## config.mk

```make
export PLATFORM = asap7
export DESIGN_NAME = rgb8_div_sched
export DESIGN_NICKNAME = d
export VERILOG_FILES = /design/src/rtl/rgb8_div_sched.sv
export SDC_FILE = /design/constraint.sdc
export NUM_CORES = 1
export LEC_CHECK = 0
export BUFFER_PORTS_ARGS = -buffer_cell BUFx3_ASAP7_75t_R
export CAP_MARGIN = 30
export CORE_ASPECT_RATIO = 0.6
export CORE_MARGIN = 3
export CORE_UTILIZATION = 44
export CORNER = TC
export CTS_CLUSTER_SIZE = 24
export DETAILED_ROUTE_END_ITERATION = 12
export PLACE_DENSITY = 0.9
export RECOVER_POWER = 25
export SYNTH_ARGS = -nofsm -noshare
export SYNTH_HDL_FRONTEND = slang
export SYNTH_SLANG_ARGS = --single-unit
```

## constraint.sdc

```tcl
# times in ps, capacitances in fF
create_clock -name clk -period 390 [get_ports clk]
set_input_delay 78 -clock clk [delete_from_list [all_inputs] [get_ports clk]]
set_output_delay 78 -clock clk [all_outputs]
set_load 1 [all_outputs]
```

## src/rtl/rgb8_div_sched.sv

```systemverilog
// Round-robin scheduler that shares one external RGB8 divider among NUM_REQ requesters.
// A single operation is in flight at a time: grant, strobe, wait (bounded), respond.
module rgb8_div_sched #(
  parameter int NUM_REQ = 4,
  parameter int TIMEOUT = 64
) (
  input  logic                              clk,
  input  logic                              resetn,
  input  logic [NUM_REQ-1:0]                req,
  input  logic [NUM_REQ-1:0][2:0][15:0]     req_a,
  input  logic [NUM_REQ-1:0][7:0]           req_b,
  output logic [NUM_REQ-1:0]                ack,
  output logic                              rsp_valid,
  output logic [2:0]                        rsp_id,
  output logic [2:0][7:0]                   rsp_q,
  output logic                              rsp_err,
  output logic                              div_strobe,
  output logic [2:0][15:0]                  div_a,
  output logic [7:0]                        div_b,
  input  logic                              div_valid,
  input  logic [2:0][7:0]                   div_q,
  output logic                              busy
);

  localparam int CW = $clog2(TIMEOUT + 1);
  // WAIT lasts TIMEOUT-1 cycles, so a timeout response lands TIMEOUT+1 cycles after div_strobe.
  localparam logic [CW-1:0] CNT_LAST = CW'(TIMEOUT - 2);

  typedef enum logic [1:0] {IDLE, ISSUE, WAIT, RESP} state_t;

  state_t                   state, state_n;
  logic [2:0]               rr_ptr, rr_n;
  logic [2:0]               win, win_n;
  logic [CW-1:0]            cnt, cnt_n;
  logic [NUM_REQ-1:0]       ack_n;
  logic                     rsp_valid_n, rsp_err_n, strobe_n, busy_n;
  logic [2:0]               rsp_id_n;
  logic [2:0][7:0]          rsp_q_n;
  logic [2:0][15:0]         div_a_n, sel_a;
  logic [7:0]               div_b_n, sel_b;
  logic                     grant, hi_found;
  logic [2:0]               gidx, hi_idx, lo_idx;

  // Rotating priority: lowest set bit at or above rr_ptr, else lowest set bit overall.
  always_comb begin
    grant    = 1'b0;
    hi_found = 1'b0;
    hi_idx   = '0;
    lo_idx   = '0;
    for (int j = NUM_REQ - 1; j >= 0; j--) begin
      if (req[j]) begin
        grant  = 1'b1;
        lo_idx = 3'(j);
        if (3'(j) >= rr_ptr) begin
          hi_found = 1'b1;
          hi_idx   = 3'(j);
        end
      end
    end
    gidx  = hi_found ? hi_idx : lo_idx;
    sel_a = '0;
    sel_b = '0;
    for (int j = 0; j < NUM_REQ; j++) begin
      if (3'(j) == gidx) begin
        sel_a = req_a[j];
        sel_b = req_b[j];
      end
    end
  end

  always_comb begin
    state_n     = state;
    rr_n        = rr_ptr;
    win_n       = win;
    cnt_n       = cnt;
    ack_n       = '0;
    rsp_valid_n = 1'b0;
    rsp_id_n    = rsp_id;
    rsp_q_n     = rsp_q;
    rsp_err_n   = rsp_err;
    strobe_n    = 1'b0;
    div_a_n     = div_a;
    div_b_n     = div_b;
    case (state)
      IDLE: begin
        if (grant) begin
          win_n   = gidx;
          div_a_n = sel_a;
          div_b_n = sel_b;
          for (int j = 0; j < NUM_REQ; j++) ack_n[j] = (3'(j) == gidx);
          if (sel_b == 8'd0) begin
            state_n   = RESP;
            rsp_q_n   = {3{8'hFF}};
            rsp_err_n = 1'b0;
          end else begin
            state_n  = ISSUE;
            strobe_n = 1'b1;
          end
        end
      end
      ISSUE: begin
        state_n = WAIT;
        cnt_n   = '0;
      end
      WAIT: begin
        cnt_n = cnt + CW'(1);
        if (div_valid) begin
          state_n   = RESP;
          rsp_q_n   = div_q;
          rsp_err_n = 1'b0;
        end else if (cnt == CNT_LAST) begin
          state_n   = RESP;
          rsp_q_n   = {3{8'hFF}};
          rsp_err_n = 1'b1;
        end
      end
      RESP: begin
        state_n     = IDLE;
        rsp_valid_n = 1'b1;
        rsp_id_n    = win;
        rr_n        = (win == 3'(NUM_REQ - 1)) ? 3'd0 : win + 3'd1;
      end
      default: state_n = IDLE;
    endcase
    busy_n = (state_n != IDLE);
  end

  always_ff @(posedge clk or negedge resetn) begin
    if (!resetn) begin
      state      <= IDLE;
      rr_ptr     <= '0;
      win        <= '0;
      cnt        <= '0;
      ack        <= '0;
      rsp_valid  <= 1'b0;
      rsp_id     <= '0;
      rsp_q      <= '0;
      rsp_err    <= 1'b0;
      div_strobe <= 1'b0;
      div_a      <= '0;
      div_b      <= '0;
      busy       <= 1'b0;
    end else begin
      state      <= state_n;
      rr_ptr     <= rr_n;
      win        <= win_n;
      cnt        <= cnt_n;
      ack        <= ack_n;
      rsp_valid  <= rsp_valid_n;
      rsp_id     <= rsp_id_n;
      rsp_q      <= rsp_q_n;
      rsp_err    <= rsp_err_n;
      div_strobe <= strobe_n;
      div_a      <= div_a_n;
      div_b      <= div_b_n;
      busy       <= busy_n;
    end
  end

endmodule

```

==> results of run 1 <==
-- worst max-delay path by stage --
stage | start | to | cells past startpoint
after floorplan | req[2] | state[1] | 11
after global placement | req[0] | rsp_q[6] | 10
after detailed placement | req[0] | rsp_q[3] | 10
after CTS | rr_ptr[1] | rsp_q[3] | 9
after global routing | rr_ptr[1] | rsp_q[13] | 9
final | rr_ptr[1] | rsp_q[7] | 9
-- cell usage after synthesis --
master / count
AO21x1: 117
BUFx12f: 2
OR3x1: 16
AO32x1: 6
AND3x1: 27
OR4x1: 8
AO222x2: 55
BUFx2: 54
NOR2x1: 5
OAI22x1: 24
INVx2: 1
AOI22x1: 1
BUFx3: 3
AND2x2: 17
NOR2x2: 1
AND4x1: 2
OA21x2: 62
AOI21x1: 25
OR2x2: 3
TIELOx1: 1
NAND2x1: 7
OAI21x1: 7
DFFASRHQNx1: 103
OA211x2: 3
BUFx6f: 3
XNOR2x2: 2
AO22x1: 2
AO221x1: 2
AND2x4: 1
TIEHIx1: 1
INVx1: 106
-- layout make-up --
class | instances | area (um2)
fillers | 1007 | 70.5
clock inverters | 6 | 0.889
repair buffers | 387 | 34.3
inverters | 107 | 4.74
multi-input cells | 395 | 43.7
tie cells | 104 | 4.55
flip-flops and latches | 103 | 39.0
clock buffers | 10 | 1.12
well taps | 80 | 2.33
-- per-layer routing --
layer	GRT usage, %	wire length, um	share of wire, %	up-vias
M6	0	0	0	0
M2	16.5	952	26	4566
M5	8.04	494	14	0
M1	-	-	-	3194
M3	15.6	1380	38	932
M7	0	0	0	-
M4	8.82	802	22	240
-- state kept, by name, indices dropped and copies added, names as in the netlist --
register	count
div_a	48
ack	4
state	2
rsp_valid	1
rsp_id	2
busy	1
div_b	8
rsp_err	1
cnt	7
rsp_q	24
win	2
div_strobe	1
rr_ptr	2
-- worst min-delay path, delay by kind of cell --
family                 cells  cell delay, ps
AO/OA/AOI/OAI              2              19
buffers and inverters      1              14
-- metrics by stage --
step / worst slack (ps) / hold WS [ps] / instance area (um2)
after global routing: -5.50 / 15.6 / 131
after floorplan: 0.0881 / 56.8 / 97.0
after CTS: 1.43 / 18.6 / 130
after global placement: -15.4 / 72.3 / 128
after detailed placement: -21.1 / 73.3 / 128
final: 2.27 / 20.0 / 131
-- power breakdown --
| group | total [mW] | internal [mW] | switching, mW |
|---|---|---|---|
| combinational | 1.34 | 0.710 | 0.628 |
| sequential | 0.606 | 0.538 | 0.0680 |
| clock | 0.186 | 0.0646 | 0.121 |
-- placed cells by master, fill, tap and decap left out, types with 2 or more instances in the layout --
cell,Yosys,layout
BUFx3,3,375
AO21x1,117,117
INVx1,106,105
DFFASRHQNx1,103,103
TIEHIx1,1,103
OA21x2,62,62
AO222x2,55,55
AND3x1,27,27
AOI21x1,25,25
OAI22x1,24,24
AND2x2,17,17
OR3x1,16,16
BUFx4,0,9
OAI21x1,7,7
NAND2x1,7,7
OR4x1,8,7
BUFx6f,3,6
AO32x1,6,5
NOR2x1,5,5
OA211x2,3,4
OR2x2,3,3
INVx5,0,3
BUFx2,54,3
AND4x1,2,2
AO22x1,2,2
XNOR2x2,2,2
AO221x1,2,2
BUFx10,0,2
BUFx4f,0,2
-- timing repair --
item,CTS,global route
gates resized for setup,0,11
endpoints found under the setup margin,0,26
setup buffers,0,6
-- cells by family after synthesis --
family | share of synthesized area, %
xor gates and xnor gates | 0.347
DFF | 42.3
and+or+nand+nor | 8.53
other | 0.0947
buffers and inverters | 10.7
AOI/OAI and AO/OA | 38.1
==> metrics.cfg, run 1 <==
[timing]
worst_slew_pin_slew_ps=258
finalCritPeriodShare_pct=99.4
fin_worst_skew_ps=6.59
min_period_ps=388
fin_setup_tns_ps=0
hold_viol=0
rsz0062_at_grt=yes
finalSetupViolCount=0
fmax_mhz=2580
slew_headroom_pct=19.3
drv_slew=0

[floorplan]
die_height_um=17.2
coreArea_um2=201
rows=40
io_pins=346
start_util_pct=45.9
dieArea_um2=425
dieWidth_um=24.7

[power]
peakVddDrop_v=0.00704
power_density_mw_per_mm2=16300
leakagePower_nw=102
power_mw=2.13

[worst_setup_path]
worstRegToRegCells=9
timing.rr.start=rr_ptr[1]
critPathMostFrequentCell=BUFx4f
crit_path_top_delay_cell=DFFASRHQNx1
crit_fanout=10
critical-path-max-stage-delay_ps=66
r2r-end=rsp_q[7]
crit_arrival_ps=438
crit_required_ps=440
critical_path_buf_inv_count=3
criticalPathCategory=register to register
r2r_slack_ps=2
crit_family=simple AND/OR/NAND/NOR gates
crit_chain=BUFx6f -> AO21x1 -> AO32x2 -> BUFx4f -> AND2x2 -> OR4x1 -> OR4x2 -> BUFx4f -> AOI21x1
endpoint_kind=register
start_kind=register

[routing]
drtPass1Iterations=4
via_per_inst=7.49
wire_per_inst_um=3.05
finalWirelength_um=3630
drt_drc_violations_left=0
final_antenna_net_count=0
drtIter0Drc=242
vias=8932

[yosys]
synth_top_area_share_pct=42.3
synth_area_leaders=DFFASRHQNx1, AO21x1, AO222x2
synth_seq_area_share_pct=42.3
synth_seq_cells=103
syn_area_um2=92.4
synth.distinct_cells=31
syn_area_per_cell_um2=0.138
ys_warn_count=1
syn_inst=667
yosysTopAreaCell=DFFASRHQNx1

[clocking]
cts_sinks=103
clock_latency_ps=69
cts_tree=done
postCtsHoldBufs=0
numCtsBuffers=9
htreeDepth=3
clk_pin_slew_ps=36
cts-root-buf=BUFx4
clock_path_buffers=2

[min_path]
hp-class=input pin to register
min_to=rsp_q[2]
worstHoldStart=div_q[2]
hold_depth=3

[layout]
fin_util_pct=64.9
layout-drive-gt1-share_pct=49.7
final_cells=1192
diodes=0
syn_to_final_growth_pct=41.5
layout.nets=1362

[placed_design]
io_buffer_count=344
gp_congestion=0.588
dp.cells=1165
hpwl_um=2950

[global_route]
grt_pass1_wl_um=5070
grt_max_degree=60
grt_overflow=0
grtUsageTotal_pct=9.69
grt_pass1_vias=8198

[run]
drv_cap=0

[run_status]
outcome=finished clean

Note: power is estimated with default switching activity, not from simulation.
==> run 2, diff against run 1 <==
--- a/config.mk
+++ b/config.mk
@@ -13,7 +13,7 @@
 export CORNER = TC
 export CTS_CLUSTER_SIZE = 24
 export DETAILED_ROUTE_END_ITERATION = 12
-export PLACE_DENSITY = 0.9
+export PLACE_DENSITY = 0.89
 export RECOVER_POWER = 25
 export SYNTH_ARGS = -nofsm -noshare
 export SYNTH_HDL_FRONTEND = slang
==> metrics.cfg, run 2 (synthesis results as in run 1) <==
[min_path]
hold_depth=3  ; unchanged
min_to=rsp_q[11]
worstHoldStart=div_q[11]
hp-class=input pin to register

[routing]
wl_m4_um=753  ; -6.1%
drtPass1Iterations=4  ; unchanged
drtIter0Drc=250  ; +3.3%
drt_drc_violations_left=0  ; unchanged
top_layer=M5
final_antenna_net_count=0  ; unchanged
via_per_inst=7.53  ; +0.54%
finalWirelength_um=3670  ; +1.1%
dr_wl_m3_um=1390  ; +0.43%
wire_per_inst_um=3.08  ; +0.99%
vias=8988  ; +0.63%
wl_m2_um=972  ; +2.1%

[worst_setup_path]
endpoint_kind=register
critPathMostFrequentCell=BUFx6f
critical-path-max-stage-delay_ps=63  ; -2 ps
crit_arrival_ps=433  ; -5 ps
r2r-end=rsp_q[0]
crit_path_top_delay_cell=DFFASRHQNx1
crit_required_ps=439  ; about the same
r2r_slack_ps=6  ; +4 ps
crit_chain=BUFx6f -> BUFx3 -> OAI21x1 -> AO32x2 -> AO222x2 -> OR4x1 -> OR4x2 -> BUFx6f -> AOI21x1
start_kind=register
timing.rr.start=rr_ptr[1]
crit_fanout=9  ; -1
worstRegToRegCells=9  ; unchanged
criticalPathCategory=register to register

[placed_design]
placed_area_um2=128  ; +0.21%
pre_cts_ws_ps=-25.0  ; -3.89 ps
dp.cells=1170  ; +0.43%
gp_congestion=0.609  ; +3.4%
hpwl_um=3030  ; +2.7%
io_buffer_count=344  ; unchanged

[timing]
fin_setup_tns_ps=0  ; unchanged
finalCritPeriodShare_pct=98.4  ; -1.0 points
fmax_mhz=2610  ; +1.0%
holdWs_ps=22.7  ; +2.75 ps
slew_headroom_pct=32.5  ; +13 points
drv_slew=0  ; unchanged
setup_slack_ps=6.22  ; +3.94 ps
worst_slew_pin_slew_ps=216  ; -42.3 ps
fin_worst_skew_ps=5.51  ; -1.08 ps
min_period_ps=384  ; -3.94 ps
finalSetupViolCount=0  ; unchanged
hold_viol=0  ; unchanged

[power]
switching_power_mw=0.817  ; about the same
peakVddDrop_v=0.00932  ; +32%
p_sw_share_pct=38.4  ; +0.042 points
p_seq_share_pct=28.6  ; +0.2 points
p_clk_share_pct=8.3  ; -0.4 points
comb_power_share_pct=63.1  ; +0.3 points
leakagePower_nw=102  ; -0.62%
power_density_mw_per_mm2=16300  ; -0.18%
p_int_mw=1.31  ; -0.23%

[global_route]
grt_overflow=0  ; unchanged
grt_max_degree=60  ; unchanged
grt_pass1_vias=8397  ; +2.4%
grt_pass1_wl_um=5110  ; +0.65%
grtUsageTotal_pct=9.76  ; +0.074 points

[run]
drv_cap=0  ; unchanged

[layout]
diodes=0  ; unchanged
final_cells=1193  ; +0.084%
reg.largest.list=div_a x48, rsp_q x24, div_b x8
layout.nets=1363  ; +0.073%
ff_latch_area_um2=39.0  ; unchanged
layout-drive-gt1-share_pct=49.8  ; about the same
regMostFlops=div_a
fillers=1013  ; +0.60%
most-common-layout-cells=BUFx3, AO21x1, INVx1
multiInputGateArea_um2=43.6  ; about the same
largest_register_ffs=48  ; unchanged
layout_commonest_cell=BUFx3
syn_to_final_growth_pct=41.5  ; about the same
postLayoutCellArea_um2=131  ; about the same

[floorplan]
start_util_pct=45.9  ; unchanged
dieWidth_um=24.7  ; unchanged
dieArea_um2=425  ; unchanged
io_pins=346  ; unchanged
rows=40  ; unchanged
die_height_um=17.2  ; unchanged
coreArea_um2=201  ; unchanged

[clocking]
clock_latency_ps=68  ; about the same
clk_pin_slew_ps=33  ; -3 ps
cts_tree=done
clock_path_buffers=2  ; unchanged
htreeDepth=3  ; unchanged
cts-root-buf=BUFx4
cts_sinks=103  ; unchanged
numCtsBuffers=9  ; unchanged

[run_status]
outcome=finished clean

-- run 2: worst max-delay path: cells and delay by family, from the launching register on --
kind	cells	cell delay [ps]
AO/OA/AOI/OAI	4	123
flip-flops	1	63
AND/OR/NAND/NOR	2	99
buffers and inverters	3	74
-- run 2: layer usage --
metal,track usage (%),vias up
M2,16.4,4644
M5,9.24,0
M7,0,-
M6,0,0
M1,-,3196
M3,15.4,892
M4,8.45,256
-- run 2: worst max path at each step --
| stage | startpoint | end | slack, ps |
|---|---|---|---|
| after floorplan | req[2] | state[1] | 0.09 |
| after global placement | req[0] | rsp_q[23] | -19 |
| after detailed placement | req[0] | rsp_q[12] | -25 |
| after CTS | rr_ptr[1] | rsp_q[10] | 6 |
| after global routing | rr_ptr[1] | rsp_q[4] | -2 |
| final | rr_ptr[1] | rsp_q[0] | 6 |
-- run 2: through the flow --
stage	util (%)	power [mW]
2_1_floorplan	-	1.56
3_3_place_gp	63.5	1.93
3_5_place_dp	63.5	1.95
4_1_cts	64.7	2.12
5_1_grt	65.0	2.21
6_report	65.0	2.13
-- run 2: layout make-up --
cell class / count / share of cell area [%]
Inverter: 107 / 3.63
Sequential cell: 103 / 29.9
Clock inverter: 6 / 0.814
Clock buffer: 10 / 0.837
Timing Repair Buffer: 388 / 26.2
Multi-Input combinational cell: 395 / 33.4
Tie cell: 104 / 3.48
Tap cell: 80 / 1.78
-- run 2: what timing repair did --
item	CTS	global route
hold buffers	0	0
gates cloned	0	3
gates resized for setup	0	8
pin swaps	0	1
setup buffers	1	3
setup endpoints to repair	24	23
-- run 2: power by group through the flow --
stage	combinational (mW)	clock, mW	sequential, mW
CTS	1.34	0.180	0.607
global placement	1.31	0	0.616
finish	1.34	0.177	0.607
floorplan	0.955	0	0.603
detailed placement	1.33	0	0.620
global route	1.41	0.189	0.615
==> run 3, diff against run 2 <==
--- a/config.mk
+++ b/config.mk
@@ -7,13 +7,15 @@
 export LEC_CHECK = 0
 export BUFFER_PORTS_ARGS = -buffer_cell BUFx3_ASAP7_75t_R
 export CAP_MARGIN = 30
+export CELL_PAD_IN_SITES_DETAIL_PLACEMENT = 1
+export CELL_PAD_IN_SITES_GLOBAL_PLACEMENT = 2
 export CORE_ASPECT_RATIO = 0.6
 export CORE_MARGIN = 3
-export CORE_UTILIZATION = 44
+export CORE_UTILIZATION = 26
 export CORNER = TC
 export CTS_CLUSTER_SIZE = 24
 export DETAILED_ROUTE_END_ITERATION = 12
-export PLACE_DENSITY = 0.89
+export PLACE_DENSITY = 0.88
 export RECOVER_POWER = 25
 export SYNTH_ARGS = -nofsm -noshare
 export SYNTH_HDL_FRONTEND = slang
==> metrics.cfg, run 3 (synthesis results as in run 1) <==
[worst_setup_path]
crit_fanout=7  ; -2
endpoint_kind=register
critPathMostFrequentCell=BUFx6f
crit_path_top_delay_cell=DFFASRHQNx1
critical_path_buf_inv_count=3  ; unchanged
crit_chain=INVx1 -> AO21x1 -> AO32x2 -> BUFx6f -> AO222x2 -> OR3x1 -> OR4x2 -> BUFx6f -> AOI21x1
crit_family=compound AO/OA/AOI/OAI gates
critical-path-max-stage-delay_ps=63  ; about the same
timing.rr.start=rr_ptr[0]
crit_required_ps=428  ; -11 ps
crit_arrival_ps=423  ; -9 ps
start_kind=register
criticalPathCategory=register to register
crit_start=rr_ptr[0]

[routing]
drt_drc_violations_left=0  ; unchanged
finalWirelength_um=4070  ; +11%
drtIter0Drc=296  ; +18%
final_antenna_net_count=0  ; unchanged
vias=9037  ; +0.55%
via_per_inst=7.43  ; -1.4%
drtPass1Iterations=4  ; unchanged
wire_per_inst_um=3.35  ; +8.9%

[layout]
reg.largest.list=div_a x48, rsp_q x24, div_b x8
layout_commonest_cell=BUFx3
largest_register_ffs=48  ; unchanged
ff_latch_area_um2=39.0  ; unchanged
most-common-layout-cells=BUFx3, AO21x1, INVx1
multiInputGateArea_um2=43.5  ; -0.27%
syn_to_final_growth_pct=42.8
fillers=2127  ; +110%
diodes=0  ; unchanged
regMostFlops=div_a
layout.nets=1360  ; -0.22%
final_cells=1216  ; +1.9%
layout-drive-gt1-share_pct=49.7  ; about the same

[timing]
setup_slack_ps=4.66  ; -1.56 ps
fmax_mhz=2600  ; -0.40%
slew_headroom_pct=25.6  ; -7.0 points
rsz0062_at_grt=yes
finalCritPeriodShare_pct=98.8  ; +0.40 points
drv_slew=0  ; unchanged
fin_worst_skew_ps=5.69  ; +0.180 ps
hold_viol=0  ; unchanged
finalSetupViolCount=0  ; unchanged
worst_slew_pin_slew_ps=238  ; +22.3 ps
min_period_ps=385  ; +1.56 ps

[floorplan]
start_util_pct=26.6  ; -19 points
io_pins=346  ; unchanged
dieWidth_um=30.3  ; +23%
dieArea_um2=625  ; +47%
die_height_um=20.6  ; +20%
rows=53  ; +33%
coreArea_um2=348  ; +73%

[global_route]
grtUsageTotal_pct=7.47  ; -2.3 points
grt_pass1_vias=8619  ; +2.6%
grt_max_degree=60  ; unchanged
grt_overflow=0  ; unchanged
grt_pass1_wl_um=5610  ; +9.8%

[power]
p_sw_share_pct=38.0  ; -0.42 points
p_clk_share_pct=10.1  ; +1.8 points
power_density_mw_per_mm2=16600  ; +1.8%
peakVddDrop_v=0.00392  ; -58%
p_seq_share_pct=27.7  ; -0.9 points
switching_power_mw=0.830  ; +1.6%
leakagePower_nw=103  ; +1.5%
comb_power_share_pct=62.2  ; -0.9 points
p_int_mw=1.35  ; +3.4%

[clocking]
htreeDepth=3  ; unchanged
cts_sinks=103  ; unchanged
clk_pin_slew_ps=23  ; -10 ps
clock_path_buffers=2  ; unchanged
numCtsBuffers=9  ; unchanged
cts-root-buf=BUFx8
postCtsHoldBufs=0  ; unchanged
clock_latency_ps=60  ; -8 ps
cts_tree=done

[placed_design]
gp_congestion=0.576  ; -5.3%
dp.cells=1195  ; +2.1%
io_buffer_count=344  ; unchanged
pre_cts_ws_ps=-23.1  ; +1.95 ps
hpwl_um=3310  ; +9.2%

[run]
drv_cap=0  ; unchanged

[run_status]
outcome=finished clean

[min_path]
worstHoldStart=div_q[13]
hp-class=input pin to register

run 3: power by group through the flow:
stage	logic (mW)	registers, mW	clock network, mW
floorplan	0.955	0.603	0
global placement	1.35	0.616	0
detailed placement	1.36	0.618	0
CTS	1.37	0.606	0.226
global route	1.43	0.612	0.235
finish	1.36	0.606	0.221
run 3: worst reg2reg max path: stages, from the launching register on:
cell         delay, ps
DFFASRHQNx1         63
INVx1               23
AO21x1              27
AO32x2              48
BUFx6f              27
AO222x2             44
OR3x1               30
OR4x2               56
BUFx6f              32
AOI21x1             15
run 3: what timing repair did:
| action | in CTS | in global routing |
|---|---|---|
| setup buffers | 1 | 1 |
| pin swaps | 0 | 7 |
| resized for setup | 0 | 7 |
| gates cloned | 0 | 3 |
| endpoints found under the setup margin | 25 | 24 |
run 3: metal layers:
metal	GRT usage (%)	vias up	wire length [um]
M7	0	-	0
M6	0	0	0
M5	6.96	0	634
M4	6.16	290	650
M3	12.4	682	1600
M2	12.2	4879	1190
M1	-	3186	-
run 3: path summary, 6_finish.rpt:
kind,depth (start not counted),end,slack (ps)
max,9,rsp_q[15],5
min,3,rsp_q[13],36
max reg2reg,9,rsp_q[15],5
min reg2reg,2,div_b[7],73
max in group asynchronous,2,rsp_q[2],208
min in group asynchronous,1,ack[0],45
run 3: final cells by class:
cell class	instances	share of cell area (%)
Inverter	107	3.57
Multi-Input combinational cell	394	33.0
Timing Repair Buffer	386	26.1
Clock inverter	6	0.619
Tap cell	106	2.34
Clock buffer	10	1.33
Tie cell	104	3.45
Sequential cell	103	29.6
run 3: through the flow:
stage / power (mW) / utilization [%] / setup TNS, ps / area [um2] / hold WS (ps)
2_1_floorplan: 1.56 / - / 0 / 97.0 / 56.8
3_3_place_gp: 1.96 / 37.0 / -366 / 129 / 72.7
3_5_place_dp: 1.97 / 37.0 / -486 / 129 / 73.4
4_1_cts: 2.20 / 37.8 / 0 / 131 / 33.1
5_1_grt: 2.28 / 37.9 / -14.4 / 132 / 32.3
6_report: 2.18 / 37.9 / 0 / 132 / 35.8
